[src/rtl/sr04_pkg.sv]
// sr04_pkg: shared types, FSM states and source codes for the SR04 controller.
// No ports; imported by the interface, the averaging filter and the top.
package sr04_pkg;

    localparam int MAX_CM = 400;
    localparam int TMR_W  = 17;

    typedef logic [$clog2(MAX_CM + 1) - 1:0] dist_t;
    typedef logic [TMR_W - 1:0]              tmr_t;

    localparam logic [1:0] SRC_AUTO = 2'd0;
    localparam logic [1:0] SRC_UART = 2'd1;
    localparam logic [1:0] SRC_BTN  = 2'd2;

    typedef enum logic [2:0] {
        ST_IDLE    = 3'd0,
        ST_GRANT   = 3'd1,
        ST_MEASURE = 3'd2,
        ST_RESULT  = 3'd3,
        ST_HOLDOFF = 3'd4
    } state_e;

endpackage

[src/rtl/sr04_meas_ctrl_if.sv]
// sr04_meas_ctrl_if: counter-unit handshake plus published result bus.
// master = controller (drives start/clear/results), slave = counter unit / consumer.
interface sr04_meas_ctrl_if;
    import sr04_pkg::*;

    logic       cnt_start;
    logic       cnt_clear;
    logic       cnt_done;
    dist_t      cnt_distance;
    logic       busy;
    dist_t      dist_raw;
    dist_t      dist_avg;
    logic       dist_valid;
    logic [1:0] dist_src;
    logic       timeout_err;

    modport master (
        output cnt_start, cnt_clear, busy,
        output dist_raw, dist_avg, dist_valid, dist_src, timeout_err,
        input  cnt_done, cnt_distance
    );

    modport slave (
        input  cnt_start, cnt_clear, busy,
        input  dist_raw, dist_avg, dist_valid, dist_src, timeout_err,
        output cnt_done, cnt_distance
    );

endinterface

[src/rtl/sr04_avg_filter.sv]
// sr04_avg_filter: 2^AVG_LOG2-deep shift buffer with running sum.
// Ports: clk, reset, push + sample in; registered dist_raw / dist_avg out.
module sr04_avg_filter
    import sr04_pkg::*;
#(
    parameter int AVG_LOG2 = 2
) (
    input  logic  clk,
    input  logic  reset,
    input  logic  push,
    input  dist_t sample,
    output dist_t dist_raw,
    output dist_t dist_avg
);

    localparam int WIN = 1 << AVG_LOG2;
    localparam int SW  = $bits(dist_t) + AVG_LOG2;
    localparam int FW  = AVG_LOG2 + 1;

    dist_t         buf_q [WIN];
    logic [SW-1:0] sum;
    logic [SW-1:0] sum_n;
    logic [FW-1:0] fill;
    logic          full_n;

    // Buffer starts zeroed, so subtracting the oldest slot is
    // harmless while the window is still filling.
    assign sum_n  = sum + SW'(sample) - SW'(buf_q[WIN-1]);
    assign full_n = (fill >= FW'(WIN - 1));

    always_ff @(posedge clk or posedge reset) begin
        if (reset) begin
            for (int i = 0; i < WIN; i++) begin
                buf_q[i] <= '0;
            end
            sum      <= '0;
            fill     <= '0;
            dist_raw <= '0;
            dist_avg <= '0;
        end else if (push) begin
            buf_q[0] <= sample;
            for (int i = 1; i < WIN; i++) begin
                buf_q[i] <= buf_q[i-1];
            end
            sum      <= sum_n;
            if (fill != FW'(WIN)) begin
                fill <= fill + FW'(1);
            end
            dist_raw <= sample;
            dist_avg <= full_n ? dist_t'(sum_n >> AVG_LOG2) : sample;
        end
    end

endmodule

[src/rtl/sr04_meas_ctrl.sv]
// sr04_meas_ctrl: sequences SR04 measurements from uart/button/auto requests.
// Ports: clk, reset, tick_1us, auto_en, req_uart, req_btn; bus = counter + result.
module sr04_meas_ctrl
    import sr04_pkg::*;
#(
    parameter int PERIOD_US  = 100000,
    parameter int TIMEOUT_US = 30000,
    parameter int MIN_GAP_US = 60000,
    parameter int AVG_LOG2   = 2
) (
    input  logic clk,
    input  logic reset,
    input  logic tick_1us,
    input  logic auto_en,
    input  logic req_uart,
    input  logic req_btn,
    sr04_meas_ctrl_if.master bus
);

    localparam tmr_t PER_M1 = tmr_t'(PERIOD_US - 1);
    localparam tmr_t TO_M1  = tmr_t'(TIMEOUT_US - 1);
    localparam tmr_t GAP_M1 = tmr_t'(MIN_GAP_US - 1);

    state_e     state;
    state_e     state_n;
    tmr_t       step_tmr;
    tmr_t       step_tmr_n;
    tmr_t       auto_tmr;
    logic       pend_u;
    logic       pend_b;
    logic       pend_a;
    logic       rr;
    logic [1:0] src;
    logic [1:0] src_n;
    logic [1:0] src_g;
    dist_t      sample;
    logic       in_idle;
    logic       gnt_u;
    logic       gnt_b;
    logic       gnt_a;
    logic       auto_hit;
    logic       start_n;
    logic       clear_n;
    logic       push;

    assign in_idle  = (state == ST_IDLE);
    assign auto_hit = auto_en & tick_1us & (auto_tmr == PER_M1);

    // rr=0 favours uart when both manual requests are pending.
    assign gnt_u = in_idle & pend_u & (~pend_b | ~rr);
    assign gnt_b = in_idle & pend_b & (~pend_u | rr);
    assign gnt_a = in_idle & pend_a & ~pend_u & ~pend_b;

    always_comb begin
        src_g = SRC_AUTO;
        unique case (1'b1)
            gnt_u:   src_g = SRC_UART;
            gnt_b:   src_g = SRC_BTN;
            default: src_g = SRC_AUTO;
        endcase
    end

    always_comb begin
        state_n    = state;
        step_tmr_n = step_tmr;
        src_n      = src;
        start_n    = 1'b0;
        clear_n    = 1'b0;
        push       = 1'b0;
        unique case (state)
            ST_IDLE: begin
                if (pend_u | pend_b | pend_a) begin
                    state_n = ST_GRANT;
                    src_n   = src_g;
                    start_n = 1'b1;
                end
            end
            ST_GRANT: begin
                step_tmr_n = '0;
                state_n    = ST_MEASURE;
            end
            ST_MEASURE: begin
                if (bus.cnt_done) begin
                    state_n = ST_RESULT;
                end else if (tick_1us) begin
                    if (step_tmr == TO_M1) begin
                        clear_n    = 1'b1;
                        step_tmr_n = '0;
                        state_n    = ST_HOLDOFF;
                    end else begin
                        step_tmr_n = step_tmr + tmr_t'(1);
                    end
                end
            end
            ST_RESULT: begin
                push       = 1'b1;
                step_tmr_n = '0;
                state_n    = ST_HOLDOFF;
            end
            ST_HOLDOFF: begin
                if (tick_1us) begin
                    if (step_tmr == GAP_M1) begin
                        state_n = ST_IDLE;
                    end else begin
                        step_tmr_n = step_tmr + tmr_t'(1);
                    end
                end
            end
            default: state_n = ST_IDLE;
        endcase
    end

    always_ff @(posedge clk or posedge reset) begin
        if (reset) begin
            state           <= ST_IDLE;
            step_tmr        <= '0;
            auto_tmr        <= '0;
            pend_u          <= 1'b0;
            pend_b          <= 1'b0;
            pend_a          <= 1'b0;
            rr              <= 1'b0;
            src             <= SRC_AUTO;
            sample          <= '0;
            bus.cnt_start   <= 1'b0;
            bus.cnt_clear   <= 1'b0;
            bus.timeout_err <= 1'b0;
            bus.busy        <= 1'b0;
            bus.dist_valid  <= 1'b0;
            bus.dist_src    <= SRC_AUTO;
        end else begin
            state    <= state_n;
            step_tmr <= step_tmr_n;
            src      <= src_n;
            // A request arriving on its own grant cycle is served by that grant.
            pend_u   <= (pend_u | req_uart) & ~gnt_u;
            pend_b   <= (pend_b | req_btn) & ~gnt_b;
            pend_a   <= auto_en & (pend_a | auto_hit) & ~gnt_a;
            if (!auto_en) begin
                auto_tmr <= '0;
            end else if (tick_1us) begin
                auto_tmr <= auto_hit ? '0 : auto_tmr + tmr_t'(1);
            end
            if (gnt_u | gnt_b) begin
                rr <= ~rr;
            end
            if (state == ST_MEASURE && bus.cnt_done) begin
                sample <= bus.cnt_distance;
            end
            bus.cnt_start   <= start_n;
            bus.cnt_clear   <= clear_n;
            bus.timeout_err <= clear_n;
            bus.busy        <= (state_n != ST_IDLE);
            bus.dist_valid  <= push;
            if (push) begin
                bus.dist_src <= src;
            end
        end
    end

    sr04_avg_filter #(
        .AVG_LOG2 (AVG_LOG2)
    ) u_avg (
        .clk      (clk),
        .reset    (reset),
        .push     (push),
        .sample   (sample),
        .dist_raw (bus.dist_raw),
        .dist_avg (bus.dist_avg)
    );

endmodule

[src/flat_wrapper.sv]
// flat-port wrapper written by rule: the top's interface ports become plain ports
module sr04_meas_ctrl_flat import sr04_pkg::*;
#(
    parameter int PERIOD_US  = 100000,
    parameter int TIMEOUT_US = 30000,
    parameter int MIN_GAP_US = 60000,
    parameter int AVG_LOG2   = 2
)
  (clk, reset, tick_1us, auto_en, req_uart, req_btn, bus_cnt_start, bus_cnt_clear, bus_busy, bus_dist_raw, bus_dist_avg, bus_dist_valid, bus_dist_src, bus_timeout_err, bus_cnt_done, bus_cnt_distance);
  sr04_meas_ctrl_if bus_i ();
  input  logic clk;
  input  logic reset;
  input  logic tick_1us;
  input  logic auto_en;
  input  logic req_uart;
  input  logic req_btn;
  output wire logic [$bits(bus_i.cnt_start)-1:0] bus_cnt_start;
  output wire logic [$bits(bus_i.cnt_clear)-1:0] bus_cnt_clear;
  output wire logic [$bits(bus_i.busy)-1:0] bus_busy;
  output wire logic [$bits(bus_i.dist_raw)-1:0] bus_dist_raw;
  output wire logic [$bits(bus_i.dist_avg)-1:0] bus_dist_avg;
  output wire logic [$bits(bus_i.dist_valid)-1:0] bus_dist_valid;
  output wire logic [$bits(bus_i.dist_src)-1:0] bus_dist_src;
  output wire logic [$bits(bus_i.timeout_err)-1:0] bus_timeout_err;
  input wire logic [$bits(bus_i.cnt_done)-1:0] bus_cnt_done;
  input wire logic [$bits(bus_i.cnt_distance)-1:0] bus_cnt_distance;
  assign bus_cnt_start = bus_i.cnt_start;
  assign bus_cnt_clear = bus_i.cnt_clear;
  assign bus_busy = bus_i.busy;
  assign bus_dist_raw = bus_i.dist_raw;
  assign bus_dist_avg = bus_i.dist_avg;
  assign bus_dist_valid = bus_i.dist_valid;
  assign bus_dist_src = bus_i.dist_src;
  assign bus_timeout_err = bus_i.timeout_err;
  assign bus_i.cnt_done = bus_cnt_done;
  assign bus_i.cnt_distance = bus_cnt_distance;
  sr04_meas_ctrl #(.PERIOD_US(PERIOD_US), .TIMEOUT_US(TIMEOUT_US), .MIN_GAP_US(MIN_GAP_US), .AVG_LOG2(AVG_LOG2)) u_core (.clk(clk), .reset(reset), .tick_1us(tick_1us), .auto_en(auto_en), .req_uart(req_uart), .req_btn(req_btn), .bus(bus_i));
endmodule
[config.mk]
export PLATFORM = asap7
export DESIGN_NAME = sr04_meas_ctrl_flat
export DESIGN_NICKNAME = d
export VERILOG_FILES = /design/src/rtl/sr04_pkg.sv /design/src/rtl/sr04_meas_ctrl_if.sv /design/src/rtl/sr04_avg_filter.sv /design/src/rtl/sr04_meas_ctrl.sv /design/src/flat_wrapper.sv
export SDC_FILE = /design/constraint.sdc
export NUM_CORES = 1
export LEC_CHECK = 0
export BUFFER_PORTS_ARGS = -buffer_cell BUFx2_ASAP7_75t_R
export CAP_MARGIN = 0
export CORE_AREA = 0.5 0.5 14.3 14.5
export CORNER = TC
export CTS_BUF_LIST = BUFx8_ASAP7_75t_R
export DETAILED_ROUTE_END_ITERATION = 12
export DIE_AREA = 0 0 14.8 15
export PLACE_DENSITY = 0.68
export SYNTH_ARGS = -nofsm -noshare
export SYNTH_HDL_FRONTEND = slang
export SYNTH_SLANG_ARGS = --single-unit
[constraint.sdc]
# times in ps, capacitances in fF
create_clock -name clk -period 622 [get_ports clk]
set_clock_uncertainty 10 [all_clocks]
set_input_delay 62.2 -clock clk [delete_from_list [all_inputs] [get_ports clk]]
set_output_delay 62.2 -clock clk [all_outputs]
set_load 1 [all_outputs]
==> Word level (Yosys, flattened, before mapping) <==
Cells that the tools add are included.
{ "totals": {"reg_bits": 117, "inputBits": 16, "out_inout_bits": 25, "wordCells": 100} }
{ "classes": {"n_addsub": 5, "order_cmp": 1, "eq_ne": 13, "n_mux": 25, "n_bitwise": 27, "reduce_logical": 8} }
{ "ops": {"columns": ["operator", "count"], "rows": [
  ["17-bit two-way mux", 8],
  ["17-bit case mux with 3 select lines", 1],
  ["17-bit by 1-bit adder with 17-bit output, second input constant", 2],
  ["3-bit two-way mux", 6],
  ["17-bit by 15-bit equality test with 1-bit output, second input constant", 1],
  ["17-bit by 16-bit equality test with 1-bit output, second input constant", 1],
  ["17-bit equality test, second input constant", 1],
  ["3-bit case mux with 5 select lines", 1],
  ["1-bit bitwise AND", 13],
  ["11-bit by 9-bit adder with 11-bit output", 1],
  ["11-bit by 9-bit subtractor with 11-bit output", 1],
  ["2-bit inequality test, second input constant", 5],
  ["9-bit two-way mux", 1],
  ["1-bit bitwise OR", 8],
  ["1-bit two-way mux", 7],
  ["3-bit by 2-bit equality test with 1-bit output, second input constant", 2],
  ["1-bit inverter", 6],
  ["3-bit nonzero test", 2],
  ["5-bit AND reduction", 1],
  ["2-bit case mux with 2 select lines", 1],
  ["2-bit AND reduction", 2],
  ["3-bit by 1-bit adder with 3-bit output, second input constant", 1],
  ["3-bit by 1-bit equality test with 1-bit output, second input constant", 1],
  ["3-bit equality test, second input constant", 1],
  ["other kinds (5)", 5]
]} }

==> Longest topological paths before layout <==
Gate-level depths: netlist of the first run.
{ "logic_depth": {"ltp_word": 6, "depth_mapped": 11, "mapped_depth_nobuf": 11} }

==> Cells and area by module <==
From an unflattened synthesis of the first run, not the netlist that was laid out.
{ "unflattened": {"cells_unflattened": 663, "area_unflattened_um2": 95.207} }
{ "by_module_without_submodules": {"columns": ["module", "n_inst", "cells_each", "area_per_inst_um2", "seq_area_each_um2"], "rows": [
  ["sr04_avg_filter", 1, 346, 49.878, 22.366],
  ["sr04_meas_ctrl", 1, 317, 45.329, 21.987]
]} }

==> Worst setup path after synthesis of the first run <==
OpenSTA, ideal clock, no wires.
{ "synth_timing": {"kind": "register to register", "startpoint": "register u_core.sample[1]", "endpoint": "register u_core.u_avg.dist_avg[8]", "setup_ps": 8.5, "arrival_time_ps": 430.0, "required_time_ps": 603.5, "slack_ps": 173.5, "path_stages_with_launch": 11, "n_path_buf": 0, "period_less_slack_ps": 448.5, "cell_sequence": "DFFASRHQNx1 -> FAx1 -> INVx1 -> FAx1 -> AO21x1 -> AO221x1 -> AO31x2 -> MAJx2 -> AND3x1 -> OR5x1 -> OA211x2"} }
{ "synth_between": {"elab_chain_len": 3} }
{ "synth_rtl": {"columns": ["element", "line_no", "rtl"], "rows": [
  ["start, declared", "sr04_meas_ctrl.sv:36", "dist_t sample;"],
  ["start signal, assigned", "sr04_meas_ctrl.sv:147", "sample <= bus.cnt_distance;"],
  ["11-bit by 9-bit adder with 11-bit output", "sr04_avg_filter.sv:28", "assign sum_n = sum + SW'(sample) - SW'(buf_q[WIN-1]);"],
  ["11-bit by 9-bit subtractor with 11-bit output", "sr04_avg_filter.sv:28", null],
  ["9-bit two-way mux", "sr04_avg_filter.sv:50", "dist_avg <= full_n ? dist_t'(sum_n >> AVG_LOG2) : sample;"],
  ["end signal, assigned", "sr04_avg_filter.sv:50", null],
  ["end, declared", "sr04_avg_filter.sv:13", "output dist_t dist_avg"]
]} }
Every way passes these cells.
A chain may end at the register's enable or synchronous reset.

==> Worst setup path after layout of the first run <==
Ends and elaborated chain as after synthesis.

==> flow_summary_export.csv, run 1 <==
group,metric,value,unit
critical_path,end_kind,"flop",
yosys,yosys-top-cells-area,"DFFASRHQNx1, NAND2x1, OA21x2, AND2x2, INVx1",
critical_path,worstPathMaxFanout,7,
clocking,htreeDepth,4,
placement,dpl_cell_area,99.65,sq um
timing,clock.fmax,2041,MHz
die,start_util,48.31,%
die,row_count,51,
pwr,clkPwrFrac,15.9,%
yosys,synth-seq-area-share,48.61,%
pwr,p_leak,0.06905,uW
clocking,clock_latency,62,ps
detailed_routing,ant_nets,0,
critical_path,slowest_delay,109,ps
placement,placed_cells,824,
layout,finalInstanceArea,103.9,sq um
placement,dp_hpwl,1045,um
global_routing,grt_max_degree,118,
die,die_y,15,um
yosys,synth_largest_area_cell,"DFFASRHQNx1",
yosys,synthArstFlopShare,100.0,%
timing,fin_crit,490.1,ps
detailed_routing,drtIter0Drc,123,
clocking,clock_sink_count,117,
critical_path,crit_buf_inv,1,
detailed_routing,drt-wirelength-per-cell,1.761,um
detailed_routing,m2Wirelength,596,um
run_status,status,"completed",
critical_path,slowest_stage,"FAx1",
clocking,cts_setup_buffers,0,
critical_path,path_cells,"FAx1 > INVx1 > FAx1 > AO21x1 > AO221x1 > AO31x2 > MAJx2 > AND3x1 > OR5x1 > OA211x2",
pwr,combPwrFrac,54.3,%
critical_path,crit_family,"adder cells",
clocking,cts_buffers,17,
yosys,syn_inst,601,
clocking,tritoncts,"built",
yosys,synth_top_area_share,48.61,%
pwr,power.share.switching,38.11,%
yosys,yosysWarnings,1,
placement,gp_congestion,0.5235,
layout,area_delta_synth_final,13.85,%
timing,drv_slew,0,
placement,dpl_worst_slack,139.1,ps
global_routing,grt_overflow,0,
pwr,p_seq_share,29.8,%
yosys,ys.flop_type,"DFFASRHQNx1",
die,pin_count,41,
yosys,synth_cell_types,35,
yosys,syn_avg_cell_area,0.1518,sq um
pwr,power.density,12150,nW/um^2
clocking,cts_hold_buf,0,
layout,n_fill_cell,975,
pwr,p_sw,481.1,uW
clocking,cts_resized,0,
timing,hold_viol,0,
critical_path,worst_path_most_repeated_cell,"FAx1",
timing,rsz0062_at_grt,"false",
layout,drive_above_1_share,30.81,%
layout,nets,766,
clocking,clk_path_buf_depth,2,
layout,fin_util,55.00,%
global_routing,grt.total_usage,8.837,%
clocking,path_clk_slew,14,ps
critical_path,worst-setup-path-type,"flop to flop",
critical_path,crit_arrival,534,ps
detailed_routing,vias,5652,
timing,tightestPinTransition,244.1,ps
detailed_routing,drt_wl_total,1506,um
timing,setup_viol_count_final,0,
global_routing,grt_pass1_wl,2539,um
pwr,ir_worst_vdd,4.061,mV
worst_hold_path,hold_class,"primary input to flop",
clocking,root_buffer,"BUFx8",
yosys,synth_seq_cells,117,
critical_path,start_kind,"flop",
detailed_routing,drcViolationCount,0,
detailed_routing,dr_wl_m3,789,um
die,dieArea,222.0,sq um
yosys,synth_area,91.24,sq um
die,die_w,14.80,um
timing,setup_ws,131.9,ps
layout,finalNonFillerCells,855,
job,cap_violations,0,
detailed_routing,dr.pass1.iters,4,
pwr,p_int,781.4,uW
die,coreArea,188.9,sq um
placement,port_buffers,40,
detailed_routing,dr_wl_m4,83,um
detailed_routing,viasPerCell,6.611,
global_routing,grt_pass1_vias,5556,
timing,slew_headroom,23.72,%
timing,fin_crit_sh,78.79,%
layout,final_cell_mix,"DFFASRHQNx1, TIEHIx1, INVx1",
timing,setup_tns,0,ps
layout,num_antenna_cells,0,
critical_path,cp_data_required_time,666,ps
-- power by group through the flow --
stage	Sequential [uW]	Clock [uW]	Combinational (uW)
after detailed placement	381	0	683
after global placement	379	0	676
after global routing	382	211	717
final	376	201	685
after CTS	377	203	686
after floorplan	364	0	638
-- sequential cells by signal, indices dropped and copies added, names as in the netlist, 2 cells and up --
signal	cells
u_core.sample	9
u_core.u_avg.dist_avg	9
u_core.src	2
u_core.u_avg.sum	11
u_core.u_avg.fill	3
u_core.u_avg.buf_q	36
u_core.bus.dist_src	2
u_core.auto_tmr	17
u_core.step_tmr	17
u_core.state	3
-- routing by layer --
metal	global-route usage [%]	share of wire, %	up-vias
M2	20.16	40	3265
M4	2.179	5.5	43
M3	18.14	52	200
M7	0	0	-
M6	0	0	0
M5	2.873	2.4	0
M1	-	-	2144
-- final timing paths --
path	cells past startpoint	slack [ps]	start	endpoint
worst max-delay path	10	132	u_core.sample[1]	u_core.u_avg.dist_avg[8]
worst min-delay path	2	14	bus_cnt_distance[7]	u_core.sample[7]
worst max register to register	10	132	u_core.sample[1]	u_core.u_avg.dist_avg[8]
worst min register to register	1	47	u_core.u_avg.dist_avg[0]	u_core.u_avg.dist_avg[0]
max in group asynchronous	3	495	reset	u_core.u_avg.buf_q[32]
min in group asynchronous	3	23	reset	u_core.u_avg.buf_q[29]
-- cell type report --
class | count | area [sq um] | area share [%]
clock buffers | 20 | 3.499 | 3.368
clock inverters | 11 | 0.7290 | 0.7018
inverters | 65 | 2.887 | 2.779
multi-input cells | 380 | 41.09 | 39.55
flip-flops and latches | 117 | 44.35 | 42.69
well taps | 102 | 2.974 | 2.863
tie cells | 117 | 5.118 | 4.926
repair buffers | 43 | 3.237 | 3.116
-- cell families (layout without fill, tap and decap cells) --
group           after synthesis  count (layout)  synth area share (%)
compound gates              142             142                 17.55
xor+xnor                     33              33                 5.801
fa+ha+maj                    14              14                 2.733
buf+inv                     103             139                 6.312
flops                       117             117                 48.61
other cells                   1             117               0.04794
simple gates                191             191                 18.95
-- Yosys cell counts (3+ instances only) --
library cell / count
INVx1: 65
OAI21x1: 18
XNOR2x2: 16
OR5x1: 7
AO21x1: 23
DFFASRHQNx1: 117
OR2x2: 12
AOI21x1: 19
AND4x1: 5
FAx1: 9
AND2x2: 37
NOR2x1: 14
BUFx2: 36
MAJx2: 5
OA211x2: 17
AO22x1: 3
AND3x1: 22
XOR2x2: 17
OR4x1: 11
AO31x2: 3
OA21x2: 47
OR3x1: 20
AO221x1: 3
NAND2x1: 59
-- metrics by stage --
step | hold slack, ps | power [uW]
finish | 14.01 | 1263
global route | 9.310 | 1309
CTS | 11.03 | 1266
detailed placement | 48.53 | 1064
global placement | 47.02 | 1056
floorplan | 45.28 | 1002
-- worst reg2reg max path, delay by kind of cell (launching register included) --
family	cells	stage delay, ps
AOI/OAI and AO/OA	4	127
adders and majority gates	3	168
buffers and inverters	1	27
DFF	1	79
and+or+nand+nor	2	72
(Power assumes the default switching activity.)
==> inputs of run 2 (changes only) <==
--- a/config.mk
+++ b/config.mk
@@ -12,7 +12,7 @@
 export CTS_BUF_LIST = BUFx8_ASAP7_75t_R
 export DETAILED_ROUTE_END_ITERATION = 12
 export DIE_AREA = 0 0 14.8 15
-export PLACE_DENSITY = 0.68
+export PLACE_DENSITY = 0.7
 export SYNTH_ARGS = -nofsm -noshare
 export SYNTH_HDL_FRONTEND = slang
 export SYNTH_SLANG_ARGS = --single-unit
==> constraint.sdc (replaced) <==
# times in ps, capacitances in fF
create_clock -name clk -period 390 [get_ports clk]
set_clock_uncertainty 10 [all_clocks]
set_input_delay 39 -clock clk [delete_from_list [all_inputs] [get_ports clk]]
set_output_delay 39 -clock clk [all_outputs]
set_load 1 [all_outputs]
==> flow_summary_export.csv, run 2 (synthesis results as in run 1) <==
group,metric,value,unit
run_status,status,"finished with violations",
run_status,violations,"negative setup slack",
layout,finalInstanceArea,110.3,sq um
global_routing,grt_overflow,0,
worst_hold_path,hold_class,"primary input to async pin",
placement,placed_cells,867,
layout,drive_above_1_share,37.58,%
layout,n_fill_cell,989,
die,coreArea,188.9,sq um
job,cap_violations,0,
timing,tightestPinTransition,156.1,ps
critical_path,worst-setup-path-type,"flop to flop",
timing,fin_crit,431.3,ps
critical_path,end_kind,"flop",
global_routing,grt.total_usage,9.114,%
global_routing,grt_pass1_vias,5678,
critical_path,cp_data_required_time,435,ps
critical_path,start_kind,"flop",
die,start_util,48.31,%
die,die_w,14.80,um
pwr,power.density,20590,nW/um^2
clocking,clock_sink_count,117,
layout,num_antenna_cells,0,
die,dieArea,222.0,sq um
clocking,cts_buffers,17,
timing,slew_headroom,51.23,%
placement,dpl_worst_slack,-44.99,ps
global_routing,grt_max_degree,82,
layout,top_register,"u_core.u_avg.buf_q",
pwr,ir_worst_vdd,7.433,mV
placement,dpl_cell_area,103.5,sq um
clocking,htreeDepth,4,
pwr,p_total,2271,uW
detailed_routing,ant_nets,0,
timing,hold_viol,0,
die,die_y,15,um
placement,port_buffers,40,
timing,rsz0062_at_grt,"true",
layout,seq_area,44.35,sq um
layout,finalNonFillerCells,927,
detailed_routing,vias,6041,
clocking,clk_path_buf_depth,2,
die,row_count,51,
layout,area_delta_synth_final,20.90,%
detailed_routing,dr.pass1.iters,4,
detailed_routing,drt-wirelength-per-cell,1.707,um
placement,gp_congestion,0.5409,
placement,dp_hpwl,1122,um
timing,drv_slew,0,
critical_path,worst_path_most_repeated_cell,"FAx1",
critical_path,crit_arrival,476,ps
clocking,tritoncts,"built",
critical_path,slowest_delay,70,ps
global_routing,grt_pass1_wl,2618,um
clocking,clock_latency,65,ps
clocking,path_clk_slew,16,ps
detailed_routing,viasPerCell,6.517,
critical_path,reg2reg_to,"u_core.u_avg.dist_avg[8]",
timing,setup_viol_count_final,5,
layout,largest_reg_flops,36,
timing,fin_crit_sh,110.6,%
critical_path,rr_startpoint,"u_core.u_avg.sum[1]",
critical_path,worstPathMaxFanout,3,
timing,clock.fmax,2318,MHz
detailed_routing,drt_wl_total,1582,um
timing,setup_ws,-41.33,ps
critical_path,rrSetupSlack,-41,ps
detailed_routing,drcViolationCount,0,
clocking,root_buffer,"BUFx8",
layout,nets,837,
pwr,p_leak,0.07791,uW
critical_path,reg2regPathDepth,10,
critical_path,slowest_stage,"DFFASRHQNx1",
layout,reg_top3,"u_core.u_avg.buf_q x36, u_core.auto_tmr x17, u_core.step_tmr x17",
layout,final_cell_mix,"DFFASRHQNx1, TIEHIx1, INVx1",
die,pin_count,41,
detailed_routing,drtIter0Drc,182,
critical_path,path_cells,"FAx1 > INVx1 > FAx1 > AO21x1 > AO221x1 > AO31x2 > MAJx2 > AND3x1 > OR5x1 > OA211x2",
layout,multi_input_area,41.10,sq um
==> run 2: changes by cell type in the layout (fill, tap and decap cells not counted), sizes merged <==
| cell | before | now |
|---|---|---|
| INV | 76 | 77 |
| BUF | 63 | 134 |
==> run 2: final cells by class <==
class                           instances  area share, %
Tie cell                              117          4.639
Clock buffer                           20          3.172
Multi-Input combinational cell        380          37.26
Timing Repair Buffer                  114          8.485
Tap cell                              102          2.696
Clock inverter                         12         0.8723
Inverter                               65          2.670
Sequential cell                       117          40.21
==> run 2: metal layers <==
layer / vias up / GRT usage [%] / wire (um)
M3: 286 / 18.97 / 851
M6: 0 / 0 / 0
M4: 46 / 2.161 / 115
M2: 3422 / 20.98 / 581
M5: 0 / 2.523 / 34
M7: - / 0 / 0
M1: 2287 / - / -
==> run 2: through the flow <==
step / utilization, % / hold slack (ps) / setup TNS [ps]
floorplan: - / 36.91 / -155.6
global placement: 54.82 / 47.79 / -91.91
detailed placement: 54.82 / 48.46 / -126.0
CTS: 58.13 / 2.006 / -98.50
global route: 58.41 / 2.321 / -187.7
finish: 58.41 / 1.648 / -94.19
==> run 2: worst max path at each step <==
stage                          startpoint  slack [ps]                       end
floorplan                u_core.sample[1]         -59  u_core.u_avg.dist_avg[8]
global placement      u_core.u_avg.sum[1]         -39  u_core.u_avg.dist_avg[8]
detailed placement    u_core.u_avg.sum[1]         -45  u_core.u_avg.dist_avg[8]
CTS                 u_core.u_avg.buf_q[1]         -42  u_core.u_avg.dist_avg[8]
global route          u_core.u_avg.sum[1]         -55  u_core.u_avg.dist_avg[8]
finish                u_core.u_avg.sum[1]         -41  u_core.u_avg.dist_avg[8]
==> run 2: timing repair <==
item | 4_1_cts | 5_1_grt
hold buffers | 13 | 1
setup buffers | 9 | 8
resized for setup | 4 | 1
pin swaps | 13 | 11
endpoints found under the hold margin | 48 | 3
endpoints found under the setup margin | 8 | 12
==> run 2: worst max-delay path, delay by kind of cell (launching register included) <==
family          cells  cell delay (ps)
compound gates      4              129
fa+ha+maj           3              126
flops               1               70
simple gates        2               63
buf+inv             1               24
==> run 2: where the power goes <==
part           switching, uW  internal (uW)  total [uW]
clock                    150            185         335
combinational            594            769        1360
sequential              87.5            486         573
total                    831           1440        2270
==> inputs of run 3 (changes only) <==
--- a/config.mk
+++ b/config.mk
@@ -16,3 +16,4 @@
 export SYNTH_ARGS = -nofsm -noshare
 export SYNTH_HDL_FRONTEND = slang
 export SYNTH_SLANG_ARGS = --single-unit
+export TNS_END_PERCENT = 50
==> flow_summary_export.csv, run 3 (synthesis results as in run 1) <==
group,metric,value,unit
critical_path,worst-setup-path-type,"flop to flop",
placement,dpl_worst_slack,-52.99,ps
critical_path,crit_buf_inv,1,
pwr,ir_worst_vdd,8.583,mV
pwr,p_leak,0.07818,uW
clocking,path_clk_slew,16,ps
clocking,clk_path_buf_depth,2,
placement,port_buffers,40,
timing,fin_crit_sh,111.1,%
layout,n_fill_cell,968,
worst_hold_path,hold_path_depth,2,
detailed_routing,m2Wirelength,592,um
critical_path,path_cells,"FAx1 > INVx1 > FAx1 > AO21x1 > AO221x1 > AO31x2 > MAJx2 > AND3x1 > OR5x1 > OA211x2",
critical_path,crit_family,"adder cells",
global_routing,grt.total_usage,9.461,%
detailed_routing,dr_wl_m3,887,um
detailed_routing,dr.pass1.iters,4,
layout,drive_above_1_share,37.26,%
critical_path,slowest_stage,"FAx1",
die,row_count,51,
die,start_util,48.31,%
timing,fin_crit,433.3,ps
pwr,power.density,20560,nW/um^2
run_status,status,"finished with violations",
critical_path,end_kind,"flop",
die,coreArea,188.9,sq um
timing,rsz0062_at_grt,"true",
layout,top_register,"u_core.u_avg.buf_q",
die,dieArea,222.0,sq um
detailed_routing,viasPerCell,6.582,
layout,finalInstanceArea,110.5,sq um
layout,final_cell_mix,"DFFASRHQNx1, TIEHIx1, INVx1",
detailed_routing,ant_nets,0,
critical_path,worstPathMaxFanout,3,
layout,area_delta_synth_final,21.09,%
critical_path,slowest_delay,72,ps
timing,drv_slew,0,
critical_path,start_kind,"flop",
global_routing,grt_max_degree,58,
global_routing,grt_pass1_wl,2705,um
clocking,root_buffer,"BUFx8",
detailed_routing,vias,6095,
placement,dpl_cell_area,103.8,sq um
clocking,clock_latency,64,ps
detailed_routing,drt-wirelength-per-cell,1.746,um
critical_path,crit_arrival,479,ps
placement,placed_cells,870,
job,cap_violations,0,
die,pin_count,41,
die,die_y,15,um
layout,nets,836,
clocking,cts_buffers,17,
timing,slew_headroom,49.94,%
critical_path,reg2regPathDepth,10,
timing,setup_ws,-43.27,ps
timing,tightestPinTransition,160.2,ps
timing,setup_viol_count_final,4,
layout,finalNonFillerCells,926,
placement,dp_hpwl,1168,um
worst_hold_path,hold_class,"primary input to flop",
die,die_w,14.80,um
placement,gp_congestion,0.5413,
clocking,tritoncts,"built",
layout,reg_top3,"u_core.u_avg.buf_q x36, u_core.auto_tmr x17, u_core.step_tmr x17",
critical_path,worst_path_most_repeated_cell,"FAx1",
global_routing,grt_overflow,0,
global_routing,grt_pass1_vias,5922,
layout,largest_reg_flops,36,
layout,num_antenna_cells,0,
clocking,clock_sink_count,117,
detailed_routing,drcViolationCount,0,
detailed_routing,drt_wl_total,1617,um
timing,hold_viol,0,
timing,hold_slack,2.445,ps
critical_path,cp_data_required_time,436,ps
detailed_routing,drtIter0Drc,185,
critical_path,path_depth,10,
clocking,htreeDepth,4,
run_status,violations,"negative setup slack",
timing,clock.fmax,2308,MHz
detailed_routing,dr_wl_m4,110,um
run 3: final timing paths:
path | slack (ps) | startpoint | to
max in group asynchronous | 228 | reset | u_core.step_tmr[5]
max reg2reg | -43 | u_core.u_avg.sum[1] | u_core.u_avg.dist_avg[8]
min in group asynchronous | 16 | reset | u_core.auto_tmr[16]
min | 2 | auto_en | u_core.auto_tmr[4]
min reg2reg | 48 | u_core.u_avg.dist_avg[4] | u_core.u_avg.dist_avg[4]
max | -43 | u_core.u_avg.sum[1] | u_core.u_avg.dist_avg[8]
run 3: stage by stage:
stage | utilization [%] | setup TNS, ps | total power [uW]
2_1_floorplan | - | -157.6 | 1598
5_1_grt | 58.50 | -186.0 | 2355
4_1_cts | 58.29 | -95.24 | 2249
3_3_place_gp | 54.96 | -92.61 | 1830
6_report | 58.50 | -93.81 | 2272
3_5_place_dp | 54.96 | -163.2 | 1848
run 3: power by group:
group	switching [uW]	internal, uW
logic	594	758
clock network	139	205
registers	89.2	486
run 3: routing by layer:
layer,up-vias,global-route usage [%],share of wire (%)
M7,-,0,0
M1,2285,-,-
M5,0,2.302,1.7
M2,3472,21.11,37
M4,42,2.579,6.8
M3,296,20.17,55
M6,0,0,0
run 3: area by class of cell:
type / instances / area [sq um] / share of cell area, %
clock buffers: 23 / 4.024 / 3.642
clock inverters: 9 / 0.5978 / 0.5410
inverters: 65 / 2.916 / 2.639
multi-input cells: 380 / 41.10 / 37.20
flip-flops and latches: 117 / 44.35 / 40.14
well taps: 102 / 2.974 / 2.692
tie cells: 117 / 5.118 / 4.632
repair buffers: 113 / 9.404 / 8.511
run 3: what timing repair did:
item                       CTS  global route
pin swaps                   14            15
setup buffers                9             3
resized for setup            1             4
setup endpoints to repair    9            12
hold endpoints to repair    12             6
hold buffers                12             1
